==> src/rtl/lz77_pkg.sv <==
// Shared sizing, FSM state encoding and token layout for the LZ77 search controller.
package lz77_pkg;
  localparam int SEARCH_LEN = 9;                 // window depth, offsets 0..SEARCH_LEN-1
  localparam int LOOK_LEN   = 8;                 // lookahead depth, max match LOOK_LEN-1
  localparam int OFF_W      = 4;
  localparam int LEN_W      = 3;
  localparam int CNT_W      = 4;                 // search_cnt / look_cnt width
  localparam int LA_W       = $clog2(LOOK_LEN);  // lookahead index width

  typedef enum logic [2:0] {
    S_IDLE, S_FILL, S_SEARCH, S_EMIT, S_SHIFT, S_DONE
  } state_t;

  typedef struct packed {
    logic [OFF_W-1:0] offset;
    logic [LEN_W-1:0] len;
    logic [7:0]       ch;
  } tok_t;
endpackage

==> src/rtl/lz77_match_len.sv <==
// Combinational match length for one candidate offset.
// Offset o starts at window[o] (window[0] is the newest character) and walks
// forward in time; once it passes window[0] it continues into the lookahead,
// which is how overlapping matches are found. Ineligible offsets give 0.
module lz77_match_len
  import lz77_pkg::*;
(
  input  logic [SEARCH_LEN-1:0][7:0] win,
  input  logic [LOOK_LEN-1:0][7:0]   look,
  input  logic [CNT_W-1:0]           search_cnt,
  input  logic [CNT_W-1:0]           look_cnt,
  input  logic [LEN_W-1:0]           cap,
  input  logic [OFF_W-1:0]           offset,
  output logic [LEN_W-1:0]           len
);
  logic             run;
  logic [7:0]       src;
  logic [OFF_W-1:0] widx;
  logic [LA_W-1:0]  lidx;

  // Count leading matching characters, stopping at the first miss or the cap.
  always_comb begin
    len  = '0;
    run  = (offset < search_cnt);
    src  = '0;
    widx = '0;
    lidx = '0;
    for (int k = 0; k < LOOK_LEN-1; k++) begin
      widx = offset - OFF_W'(k);
      lidx = LA_W'(k) - LA_W'(offset) - LA_W'(1);
      src  = (OFF_W'(k) <= offset) ? win[widx] : look[lidx];
      if (run && (LEN_W'(k) < cap) && (CNT_W'(k) < look_cnt) && (src == look[k]))
        len = len + LEN_W'(1);
      else
        run = 1'b0;
    end
  end
endmodule

==> src/rtl/lz77_search_ctrl.sv <==
// LZ77 search controller: fills the lookahead, scans one offset per cycle,
// emits (offset, len, char) tokens and slides the window len+1 positions.
// Build option: define LZ77_EARLY_EXIT_EN to leave SEARCH as soon as the best
// match reaches the length cap (same tokens, fewer cycles).
module lz77_search_ctrl
  import lz77_pkg::*;
(
  input  logic             clk,
  input  logic             reset,
  input  logic             start,
  input  logic             in_valid,
  input  logic [7:0]       in_char,
  input  logic             in_last,
  output logic             in_ready,
  output logic             tok_valid,
  input  logic             tok_ready,
  output logic [OFF_W-1:0] tok_offset,
  output logic [LEN_W-1:0] tok_len,
  output logic [7:0]       tok_char,
  output logic             done
);
  state_t                   state, state_nxt;
  logic [SEARCH_LEN-1:0][7:0] win;
  logic [LOOK_LEN-1:0][7:0]   look;
  logic [CNT_W-1:0]         search_cnt, look_cnt, look_after, lc_m1, shift_left;
  logic                     ended;
  logic [OFF_W-1:0]         srch_idx, best_off, nb_off;
  logic [LEN_W-1:0]         best_len, nb_len, cand_len, cap;
  logic                     accept, search_last, shift_step, shift_fin;
  tok_t                     tok_q;

  lz77_match_len u_match (
    .win        (win),
    .look       (look),
    .search_cnt (search_cnt),
    .look_cnt   (look_cnt),
    .cap        (cap),
    .offset     (srch_idx),
    .len        (cand_len)
  );

  assign lc_m1  = look_cnt - CNT_W'(1);
  assign cap    = (lc_m1 > CNT_W'(LOOK_LEN-1)) ? LEN_W'(LOOK_LEN-1) : lc_m1[LEN_W-1:0];
  // strict greater-than keeps the smallest offset on ties
  assign nb_len = (cand_len > best_len) ? cand_len : best_len;
  assign nb_off = (cand_len > best_len) ? srch_idx : best_off;
`ifdef LZ77_EARLY_EXIT_EN
  assign search_last = (srch_idx == OFF_W'(SEARCH_LEN-1)) || (nb_len == cap);
`else
  assign search_last = (srch_idx == OFF_W'(SEARCH_LEN-1));
`endif
  assign accept     = in_valid && in_ready;
  // a refill shift needs a character; a drain shift does not
  assign shift_step = (state == S_SHIFT) && (ended || in_valid);
  assign shift_fin  = shift_step && (shift_left == CNT_W'(1));
  assign look_after = ended ? look_cnt - CNT_W'(1) : look_cnt;

  assign tok_offset = tok_q.offset;
  assign tok_len    = tok_q.len;
  assign tok_char   = tok_q.ch;

  // State register.
  always_ff @(posedge clk) begin
    if (!reset) state <= S_IDLE;
    else        state <= state_nxt;
  end

  // Next-state and handshake outputs.
  always_comb begin
    state_nxt = state;
    in_ready  = 1'b0;
    tok_valid = 1'b0;
    done      = 1'b0;
    unique case (state)
      S_IDLE:   if (start) state_nxt = S_FILL;
      S_FILL: begin
        in_ready = (look_cnt < CNT_W'(LOOK_LEN)) && !ended;
        if ((look_cnt == CNT_W'(LOOK_LEN)) || ended) state_nxt = S_SEARCH;
      end
      S_SEARCH: if (search_last) state_nxt = S_EMIT;
      S_EMIT: begin
        tok_valid = 1'b1;
        if (tok_ready) state_nxt = S_SHIFT;
      end
      S_SHIFT: begin
        in_ready = !ended;
        if (shift_fin) state_nxt = (look_after == '0) ? S_DONE : S_SEARCH;
      end
      S_DONE: begin
        done      = 1'b1;
        state_nxt = S_IDLE;
      end
      default: state_nxt = S_IDLE;
    endcase
  end

  // Buffers, counters, best-match tracking and the token register.
  always_ff @(posedge clk) begin
    if (!reset) begin
      win        <= '0;
      look       <= '0;
      search_cnt <= '0;
      look_cnt   <= '0;
      ended      <= 1'b0;
      srch_idx   <= '0;
      best_off   <= '0;
      best_len   <= '0;
      shift_left <= '0;
      tok_q      <= '0;
    end else begin
      unique case (state)
        S_IDLE: if (start) begin
          search_cnt <= '0;
          look_cnt   <= '0;
          ended      <= 1'b0;
        end
        S_FILL: if (accept) begin
          look[look_cnt[LA_W-1:0]] <= in_char;
          look_cnt <= look_cnt + CNT_W'(1);
          if (in_last) ended <= 1'b1;
        end
        S_SEARCH: begin
          srch_idx <= srch_idx + OFF_W'(1);
          best_off <= nb_off;
          best_len <= nb_len;
          if (search_last) begin
            tok_q      <= '{offset: nb_off, len: nb_len, ch: look[nb_len]};
            shift_left <= CNT_W'(nb_len) + CNT_W'(1);
          end
        end
        S_SHIFT: if (shift_step) begin
          win        <= {win[SEARCH_LEN-2:0], look[0]};
          search_cnt <= (search_cnt == CNT_W'(SEARCH_LEN)) ? search_cnt : search_cnt + CNT_W'(1);
          look       <= {(ended ? 8'h00 : in_char), look[LOOK_LEN-1:1]};
          look_cnt   <= look_after;
          shift_left <= shift_left - CNT_W'(1);
          if (!ended && in_last) ended <= 1'b1;
        end
        default: ;
      endcase
      // fresh scan on every entry to SEARCH
      if ((state != S_SEARCH) && (state_nxt == S_SEARCH)) begin
        srch_idx <= '0;
        best_off <= '0;
        best_len <= '0;
      end
    end
  end
endmodule

==> config.mk <==
export PLATFORM = ihp-sg13g2
export DESIGN_NAME = lz77_search_ctrl
export DESIGN_NICKNAME = d
export VERILOG_FILES = /design/src/rtl/lz77_pkg.sv /design/src/rtl/lz77_match_len.sv /design/src/rtl/lz77_search_ctrl.sv
export SDC_FILE = /design/constraint.sdc
export NUM_CORES = 1
export LEC_CHECK = 0
export BUFFER_PORTS_ARGS = -buffer_cell sg13g2_buf_2
export CAP_MARGIN = 40
export CORE_AREA = 25 25 299 302
export DETAILED_ROUTE_END_ITERATION = 16
export DIE_AREA = 0 0 324 327
export HOLD_SLACK_MARGIN = 0.02
export PLACE_DENSITY = 0.58
export SETUP_SLACK_MARGIN = 0.2
export SYNTH_ARGS = -nofsm -noshare
export SYNTH_HDL_FRONTEND = slang
export SYNTH_SLANG_ARGS = --single-unit
==> constraint.sdc <==
create_clock -name clk -period 2.3 [get_ports clk]
set_input_delay 0.115 -clock clk [delete_from_list [all_inputs] [get_ports clk]]
set_output_delay 0.115 -clock clk [all_outputs]
set_load 0.01 [all_outputs]
==> ihp-sg13g2_excerpts/config.mk <==
# From ihp-sg13g2/config.mk (excerpt)
# The design's config.mk overrides what is set with ?=.
export DONT_USE_CELLS += \
sg13g2_lgcp_1 \
sg13g2_sighold \
sg13g2_slgcp_1 \
sg13g2_dfrbp_2
export IO_PLACER_V ?= Metal2
export IO_PLACER_H ?= Metal3
export MIN_ROUTING_LAYER    ?= Metal2
export MAX_ROUTING_LAYER    ?= Metal5
==> ihp-sg13g2_excerpts/tech.lef <==
# From ihp-sg13g2/lef/sg13g2_tech.lef (excerpt)
LAYER Metal1
  TYPE ROUTING ;
  DIRECTION HORIZONTAL ;
  PITCH 0.42 ;
  WIDTH 0.16 ;
END Metal1
LAYER Metal2
  TYPE ROUTING ;
  DIRECTION VERTICAL ;
  PITCH 0.48 ;
  WIDTH 0.20 ;
END Metal2
LAYER Metal3
  TYPE ROUTING ;
  DIRECTION HORIZONTAL ;
  PITCH 0.42 ;
  WIDTH 0.20 ;
END Metal3
LAYER Metal4
  TYPE ROUTING ;
  DIRECTION VERTICAL ;
  PITCH 0.48 ;
  WIDTH 0.20 ;
END Metal4
LAYER Metal5
  TYPE ROUTING ;
  DIRECTION HORIZONTAL ;
  PITCH 0.42 ;
  WIDTH 0.20 ;
END Metal5
# From ihp-sg13g2/lef/sg13g2_stdcell.lef (excerpt)
SITE CoreSite
  CLASS CORE ;
  SIZE 0.48 BY 3.78 ;
END CoreSite
==> ihp-sg13g2_excerpts/setRC.tcl <==
# From ihp-sg13g2/setRC.tcl (excerpt)
# kohm/um and pF/um, for estimates until the routed wires are extracted.
set_layer_rc -layer Metal2 -resistance 2.53519E-03 -capacitance 1.69121E-04
set_layer_rc -layer Metal3 -resistance 1.54329E-03 -capacitance 1.82832E-04
set_layer_rc -layer Metal4 -resistance 6.31424E-04 -capacitance 1.66454E-04
set_layer_rc -layer Metal5 -resistance 6.84051E-04 -capacitance 8.57431E-05
set_wire_rc -signal -resistance 2.07259E-03 -capacitance 1.73072E-04
set_wire_rc -clock -resistance 2.48603E-03 -capacitance 1.44812E-04
==> ihp-sg13g2_excerpts/cells.lib <==
/* Excerpt of the cell library that the flow read, with its values unchanged. It holds, for a
   selection of cell families, the type with the most total area after synthesis. It also covers
   part of the worst setup path after layout. Some of that path's arcs have their delay table, with
   only the index points near the path's slews and loads. Everything else is left out. */
/* ihp-sg13g2/lib/sg13g2_stdcell_typ_1p20V_25C.lib */
library (sg13g2_stdcell_typ_1p20V_25C) {
  delay_model : table_lookup;
  capacitive_load_unit (1,pf);
  leakage_power_unit : "1pW";
  time_unit : "1ns";
  voltage_unit : "1V";
  nom_temperature : 25;
  nom_voltage : 1.2;
  operating_conditions (sg13g2_stdcell_typ_1p20V_25C) {
    process : 1;
    temperature : 25;
    voltage : 1.2;
  }
  lu_table_template (TIMING_DELAY_7x7ds1) {
    variable_1 : input_net_transition;
    variable_2 : total_output_net_capacitance;
  }
  cell (sg13g2_a21oi_1) {
    area : 9.072;
    cell_leakage_power : 114.477;
    pin (Y) {
      direction : "output";
      function : "!((A1*A2)+B1)";
      max_capacitance : 0.3;
    }
    pin (A1) {
      direction : "input";
      capacitance : 0.00301392;
    }
    pin (A2) {
      direction : "input";
      capacitance : 0.00304949;
    }
    pin (B1) {
      direction : "input";
      capacitance : 0.00287829;
    }
  }
  cell (sg13g2_and4_2) {
    area : 16.3296;
    pin (X) {
      direction : "output";
      function : "(A*B*C*D)";
      max_capacitance : 0.6;
      timing () {
        related_pin : "A";
        timing_sense : positive_unate;
        timing_type : combinational;
        cell_rise (TIMING_DELAY_7x7ds1) {
          index_1 ("0.0966, 0.174");
          index_2 ("0.001, 0.0468");
          values ( \
            "0.174226, 0.273951", \
            "0.202519, 0.303009" \
          );
        }
      }
    }
    pin (A) {
      direction : "input";
      capacitance : 0.00237367;
    }
    pin (B) {
      direction : "input";
      capacitance : 0.00249258;
    }
    pin (C) {
      direction : "input";
      capacitance : 0.00249039;
    }
    pin (D) {
      direction : "input";
      capacitance : 0.0024971;
    }
  }
  cell (sg13g2_buf_2) {
    area : 9.072;
    pin (X) {
      direction : "output";
      function : "A";
      max_capacitance : 0.6;
      timing () {
        related_pin : "A";
        timing_sense : positive_unate;
        timing_type : combinational;
        cell_fall (TIMING_DELAY_7x7ds1) {
          index_1 ("0.0186, 0.0966, 0.174");
          index_2 ("0.001, 0.0468");
          values ( \
            "0.0610477, 0.122568", \
            "0.0973287, 0.160149", \
            "0.121182, 0.185907" \
          );
        }
      }
    }
    pin (A) {
      direction : "input";
      capacitance : 0.00261926;
    }
  }
  cell (sg13g2_dfrbpq_1) {
    area : 48.9888;
    cell_leakage_power : 510.516;
    pin (Q) {
      direction : "output";
      function : "IQ";
      max_capacitance : 0.3;
    }
    pin (CLK) {
      direction : "input";
      capacitance : 0.00276968;
    }
    pin (D) {
      direction : "input";
      capacitance : 0.00141962;
    }
    pin (RESET_B) {
      direction : "input";
      capacitance : 0.00508666;
    }
    ff (IQ,IQN) {
      clear : "RESET_B'";
      clocked_on : "CLK";
      next_state : "D";
    }
  }
  cell (sg13g2_dfrbpq_2) {
    area : 50.8032;
    pin (Q) {
      direction : "output";
      function : "IQ";
      max_capacitance : 0.6;
      timing () {
        related_pin : "CLK";
        timing_sense : non_unate;
        timing_type : rising_edge;
        cell_fall (TIMING_DELAY_7x7ds1) {
          index_1 ("0.0186, 0.0966, 0.174");
          index_2 ("0.001, 0.0468, 0.078");
          values ( \
            "0.166796, 0.229169, 0.264228", \
            "0.204373, 0.266674, 0.301771", \
            "0.229688, 0.291984, 0.327085" \
          );
        }
      }
    }
    pin (CLK) {
      direction : "input";
      capacitance : 0.00277906;
    }
    pin (D) {
      direction : "input";
      capacitance : 0.00142328;
    }
    pin (RESET_B) {
      direction : "input";
      capacitance : 0.00513072;
    }
    ff (IQ,IQN) {
      clear : "RESET_B'";
      clocked_on : "CLK";
      next_state : "D";
    }
  }
  cell (sg13g2_mux4_1) {
    area : 38.1024;
    cell_leakage_power : 464.975;
    pin (X) {
      direction : "output";
      function : "(A0*(!S0*!S1))+(A1*(S0*!S1))+(A2*(!S0*S1))+(A3*(S0*S1))";
      max_capacitance : 0.3;
    }
    pin (A0) {
      direction : "input";
      capacitance : 0.0027824;
    }
    pin (A1) {
      direction : "input";
      capacitance : 0.00275974;
    }
    pin (A2) {
      direction : "input";
      capacitance : 0.00278105;
    }
    pin (A3) {
      direction : "input";
      capacitance : 0.00284281;
    }
    pin (S0) {
      direction : "input";
      capacitance : 0.00824878;
    }
    pin (S1) {
      direction : "input";
      capacitance : 0.00501805;
    }
  }
  cell (sg13g2_nand2_1) {
    area : 7.2576;
    cell_leakage_power : 81.2456;
    pin (Y) {
      direction : "output";
      function : "!(A*B)";
      max_capacitance : 0.3;
    }
    pin (A) {
      direction : "input";
      capacitance : 0.00288593;
    }
    pin (B) {
      direction : "input";
      capacitance : 0.00297812;
    }
  }
  cell (sg13g2_nand4_1) {
    area : 10.8864;
    pin (Y) {
      direction : "output";
      function : "!(A*B*C*D)";
      max_capacitance : 0.3;
      timing () {
        related_pin : "A";
        timing_sense : negative_unate;
        timing_type : combinational;
        cell_fall (TIMING_DELAY_7x7ds1) {
          index_1 ("0.0186, 0.0966");
          index_2 ("0.001, 0.0234");
          values ( \
            "0.0571422, 0.23621", \
            "0.0832838, 0.269501" \
          );
        }
      }
    }
    pin (A) {
      direction : "input";
      capacitance : 0.00287103;
    }
    pin (B) {
      direction : "input";
      capacitance : 0.00301034;
    }
    pin (C) {
      direction : "input";
      capacitance : 0.00302907;
    }
    pin (D) {
      direction : "input";
      capacitance : 0.00299934;
    }
  }
  cell (sg13g2_nor3_2) {
    area : 16.3296;
    pin (Y) {
      direction : "output";
      function : "!(A+B+C)";
      max_capacitance : 0.6;
      timing () {
        related_pin : "B";
        timing_sense : negative_unate;
        timing_type : combinational;
        cell_rise (TIMING_DELAY_7x7ds1) {
          index_1 ("0.0186, 0.0966");
          index_2 ("0.001, 0.0468, 0.078");
          values ( \
            "0.0646975, 0.269395, 0.406645", \
            "0.0892436, 0.298488, 0.43628" \
          );
        }
      }
    }
    pin (A) {
      direction : "input";
      capacitance : 0.00575969;
    }
    pin (B) {
      direction : "input";
      capacitance : 0.0057518;
    }
    pin (C) {
      direction : "input";
      capacitance : 0.00557185;
    }
  }
  cell (sg13g2_or4_1) {
    area : 14.5152;
    pin (X) {
      direction : "output";
      function : "(A+B+C+D)";
      max_capacitance : 0.3;
      timing () {
        related_pin : "A";
        timing_sense : positive_unate;
        timing_type : combinational;
        cell_rise (TIMING_DELAY_7x7ds1) {
          index_1 ("0.0186, 0.0966, 0.174");
          index_2 ("0.001, 0.0234");
          values ( \
            "0.06755, 0.137191", \
            "0.11063, 0.180118", \
            "0.140399, 0.211122" \
          );
        }
      }
    }
    pin (A) {
      direction : "input";
      capacitance : 0.00258785;
    }
    pin (B) {
      direction : "input";
      capacitance : 0.00249715;
    }
    pin (C) {
      direction : "input";
      capacitance : 0.00246439;
    }
    pin (D) {
      direction : "input";
      capacitance : 0.00238229;
    }
  }
}
; The excerpt's cells in the synthesized netlist
[synth_cell_usage]
columns = lib_cell, count, total_area_um2
row1 = dfrbpq_1, 178, 8720.0
row2 = mux4_1, 68, 2591.0
row3 = nand2_1, 300, 2177.3
row4 = a21oi_1, 235, 2131.9
row5 = buf_2, 44, 399.2
row6 = nand4_1, 16, 174.2
row7 = nor3_2, 2, 32.7
row8 = or4_1, 2, 29.0
row9 = other types (34), 1255, 13373.1
row10 = all cells, 2100, 29628.3

; Slew, load and delay along the final worst setup path
; With extracted wires. A load is pins plus wire; the timer also models wire resistance, so a delay can differ from the table's value at that load.
[layout_launch]
path_kind = register to register
launch_clk_at_ns = 0.3904
[layout_path_arcs]
columns = lib_cell, arc, edge_in_out, wire_delay_in_ns, input_slew_ns, fanout, load_cap_pF, cell_delay_ns, out_arrival_ns
row1 = dfrbpq_2, CLK->Q, rise->fall, 0.0000, 0.0344, 7, 0.0690, 0.2613, 0.6517
row2 = buf_8, A->X, fall->fall, 0.0011, 0.1140, 6, 0.0621, 0.1268, 0.7796
row3 = buf_2, A->X, fall->fall, 0.0014, 0.0404, 2, 0.0137, 0.0883, 0.8692
row4 = nor3_2, B->Y, fall->rise, 0.0001, 0.0335, 3, 0.0193, 0.1514, 1.0207
row5 = buf_2, A->X, rise->rise, 0.0000, 0.1508, 2, 0.0110, 0.1261, 1.1468
row6 = nor2b_2, A->Y, rise->fall, 0.0001, 0.0384, 3, 0.0222, 0.0540, 1.2010
row7 = buf_1, A->X, fall->fall, 0.0002, 0.0507, 1, 0.0075, 0.0824, 1.2836
row8 = buf_2, A->X, fall->fall, 0.0001, 0.0332, 2, 0.0201, 0.0933, 1.3770
row9 = buf_1, A->X, fall->fall, 0.0004, 0.0429, 1, 0.0044, 0.0714, 1.4488
row10 = nand3_1, A->Y, fall->rise, 0.0000, 0.0242, 1, 0.0045, 0.0376, 1.4864
row11 = nand4_1, A->Y, rise->fall, 0.0000, 0.0439, 1, 0.0127, 0.1605, 1.6468
row12 = xor2_1, A->X, fall->fall, 0.0002, 0.1698, 1, 0.0225, 0.2022, 1.8492
row13 = nor4_2, B->Y, fall->rise, 0.0006, 0.1589, 1, 0.0075, 0.1850, 2.0348
row14 = and4_2, A->X, rise->rise, 0.0001, 0.1306, 4, 0.0249, 0.2386, 2.2735
row15 = buf_2, A->X, rise->rise, 0.0006, 0.0844, 2, 0.0072, 0.0973, 2.3714
row16 = and3_2, B->X, rise->rise, 0.0000, 0.0291, 2, 0.0058, 0.1347, 2.5062
row17 = or4_1, A->X, rise->rise, 0.0000, 0.0404, 2, 0.0124, 0.1148, 2.6210
row18 = nand2_2, A->Y, rise->fall, 0.0002, 0.0614, 1, 0.0159, 0.0754, 2.6966
row19 = buf_8, A->X, fall->fall, 0.0004, 0.0708, 4, 0.0833, 0.1159, 2.8129
row20 = buf_16, A->X, fall->fall, 0.0029, 0.0474, 7, 0.0528, 0.0857, 2.9015
row21 = mux4_1, S1->X, fall->rise, 0.0015, 0.0262, 1, 0.0107, 0.1326, 3.0356
row22 = nor2_2, B->Y, rise->fall, 0.0002, 0.0630, 1, 0.0081, 0.0430, 3.0787
row23 = nor3_2, A->Y, fall->rise, 0.0002, 0.0289, 1, 0.0050, 0.0911, 3.1699
[layout_path_end]
arrival_time_ns = 3.1700
t_required_ns = 2.5527
setup_slack_ns = -0.6173

==> flow_metrics.py <==
metrics = {
    "critical_path": {
        "slowest_stage": "dfrbpq_2",
        "end_kind": "flop",
        "r2r-start": "srch_idx[1]$_SDFFE_PP0P_",
        "path_buf_inv": 9,
        "critPathRequiredTime_ns": 2.55,
        "crit_start": "srch_idx[1]$_SDFFE_PP0P_",
        "crit_path_frequent_cell": "buf_2",
        "worst_ep_arrival_time_ns": 3.17,
        "cp_slowest_stage_delay_ns": 0.26,
        "crit_family": "simple AND/OR/NAND/NOR gates",
        "path_class": "flop to flop",
        "start_kind": "flop",
        "path_max_fanout": 7,
        "crit_chain": "buf_8, buf_2, nor3_2, buf_2, nor2b_2, buf_1, buf_2, buf_1, nand3_1, nand4_1, xor2_1, nor4_2, and4_2, buf_2, and3_2, or4_1, nand2_2, buf_8, buf_16, mux4_1, nor2_2, nor3_2",
    },
    "sta": {
        "hold_viol": 0,
        "setup_slack_ns": -0.617,
        "slew_violations": 0,
        "worstMarginPinSlew_ns": 0.520,
        "relSlewSlack_pct": 79.3,
        "clock_skew_ns": 0.00910,
        "drv_fanout": 1,
        "finalCritPeriodShare_pct": 127,
        "rsz0062_at_grt": "yes",
        "fmax_ghz": 0.343,
        "period_needed_ns": 2.92,
        "finalHoldWorstSlack_ns": 0.112,
        "setup_violations": 26,
    },
    "pwr": {
        "power.switching_uw": 1550,
        "leakage_uw": 2.54,
        "combPwrFrac_pct": 9.6,
        "power.total_uw": 8210,
        "irDropWorstVdd_mv": 8.81,
        "internal_power_uw": 6660,
        "p_clk_share_pct": 38.6,
        "power_density_nw_per_um2": 222,
        "switching_share_pct": 18.9,
        "pwr-share-seq_pct": 51.8,
    },
    "final_layout": {
        "fillers": 4453,
        "final_cell_mix": "buf_1, nand2_1, a21oi_1",
        "finalInstanceArea_um2": 36900,
        "nNetsFinal": 2794,
        "layout-drive-gt1-share_pct": 13.3,
        "final_common_cell": "buf_1",
        "diodes": 0,
        "final_cell_count_no_fill": 2792,
        "area_growth_pct": 24.6,
    },
    "drt": {
        "antenna_left": 0,
        "via_per_inst": 6.37,
        "routed_wl_mm": 85.3,
        "vias": 17800,
        "drtIter0Drc": 1619,
        "routedWlPerCell_um": 30.6,
        "dr.pass1.iters": 5,
        "post-route-drc-count": 0,
    },
    "min_path": {
        "worstHoldPathType": "primary input to flop",
        "hp-start": "reset",
    },
    "clocking": {
        "clk_latency_ns": 0.39,
        "cts_num_sinks": 178,
        "cts.htree.levels": 5,
        "clockBufferDepth": 3,
        "cts_buffers": 49,
        "cts_tree": "done",
        "clk_pin_slew_ns": 0.03,
        "cts-root-buf": "buf_8",
    },
    "logic_synthesis": {
        "yosys.area.top_type": "dfrbpq_1",
        "synth.area.top_cells": "dfrbpq_1, mux4_1, nand2_1",
        "syn_avg_cell_area_um2": 14.1,
        "synth_top_area_share_pct": 29.4,
        "ys_types": 42,
        "syn_inst": 2100,
        "yosysSeqAreaShare_pct": 29.4,
        "syn_area_um2": 29600,
        "yosys_warnings": 1,
        "ys_ff_latch": 178,
    },
    "job": {
        "max_cap_violations": 0,
    },
    "global_route": {
        "track_usage_pct": 10.3,
        "grt_pass1_wl_mm": 127,
        "grt_pass1_vias": 17000,
        "overflow": 0,
        "antenna_found_initial": 0,
        "grt_max_degree": 17,
    },
    "die": {
        "die_area_um2": 106000,
        "die_y_um": 327,
        "ios": 32,
        "fp.dieW_um": 324,
        "n_tap_cell": 0,
        "initial_core_util_pct": 39.9,
        "rows": 72,
        "core-area_um2": 74300,
    },
    "outcome": {
        "status": "complete, but fails checks",
        "violations": "fanout limit, setup timing",
    },
    "placed_design": {
        "dpl_cell_area_um2": 33800,
        "numPortBuffers": 31,
        "hpwl_mm": 69.3,
        "placed_cells": 2659,
        "gp_congestion": 0.569,
    },
}
[cell usage after synthesis (all sizes together)]
master  instances
dfrbpq        178
xnor2          35
a22oi          71
mux4           68
nor3           31
nand3b         13
a221oi         39
or4             2
and2           47
tiehi           1
mux2          108
nor4           19
buf           344
and3           13
xor2           27
o21ai         145
nand2b         56
a21oi         236
nand3          70
nand2         302
nor2          173
inv            25
nor2b          37
and4            4
a21o           24
or2            12
or3             4
nand4          16
[registers in the layout, summed over array words and instances (netlist names)]
name        cells
win            72
look           64
tok_char        8
best_off        4
look_cnt        4
search_cnt      4
shift_left      4
srch_idx        4
tok_offset      4
best_len        3
state           3
tok_len         3
ended           1
[cell type report]
| class | instances | area [um^2] | area share, % |
|---|---|---|---|
| clock inverters | 14 | 76.2 | 0.206 |
| repair buffers | 796 | 7640 | 20.7 |
| tie cells | 178 | 1290 | 3.50 |
| clock buffers | 49 | 1500 | 4.07 |
| flip-flops and latches | 178 | 8720 | 23.6 |
| multi-input cells | 1552 | 17600 | 47.5 |
| inverters | 25 | 147 | 0.398 |
[tightest hold or removal path, cell delays in order]
cell	delay [ns]
buf_2	0.06
inv_1	0.19
a21oi_1	0.07
[kinds of logic after synthesis]
kind of cell	count (synthesis)	synth area share, %
AND/OR/NAND/NOR	799	22.6
AO/OA/AOI/OAI	515	17.2
buffers and inverters	369	12.3
flip-flops	178	29.4
multiplexers	176	15.4
XOR/XNOR	62	3.04
other	1	0.0245
[power groups by stage]
stage                     Combinational (uW)  Clock [uW]  Sequential, uW
after global placement                   686           0            4290
after CTS                                748        3200            4250
after floorplan                          479           0            4270
after global routing                     844        3350            4250
final                                    784        3170            4250
after detailed placement                 696           0            4290
[through the flow]
step | utilization, % | TNS, ns | setup slack, ns
after floorplan | - | -1.47 | -0.146
after global placement | 45.5 | -11.14 | -0.554
final | 49.7 | -13.79 | -0.617
after global routing | 49.7 | -16.79 | -0.755
after detailed placement | 45.5 | -15.82 | -0.755
after CTS | 49.3 | -10.20 | -0.484
[final timing paths]
check | depth (start not counted) | end | slack (ns)
hold / removal | 3 | win[14]$_SDFFE_PN0P_ | 0.11
setup / recovery | 22 | tok_char[7]$_SDFFE_PN0P_ | -0.62
hold reg to reg | 2 | tok_offset[0]$_SDFFE_PN0P_ | 0.29
setup reg to reg | 22 | tok_char[7]$_SDFFE_PN0P_ | -0.62
[per-layer routing]
| metal | global-route usage (%) | vias up | part of all wire, % | wire length, um |
|---|---|---|---|---|
| Metal5 | 0 | - | 0.12 | 105 |
| Metal4 | 0.346 | 20 | 7.7 | 6600 |
| Metal3 | 16.4 | 904 | 44 | 37700 |
| Metal1 | - | 8648 | - | - |
| Metal2 | 25.3 | 8221 | 48 | 40900 |
[what timing repair did]
action / CTS / global route
setup endpoints to repair: 26 / 26
hold buffers: 10 / 0
setup buffers: 48 / 12
gates resized for setup: 87 / 42
pin swaps: 59 / 42
hold endpoints to repair: 11 / 0
gates cloned: 0 / 0
Power figures use the tool's default switching activity.
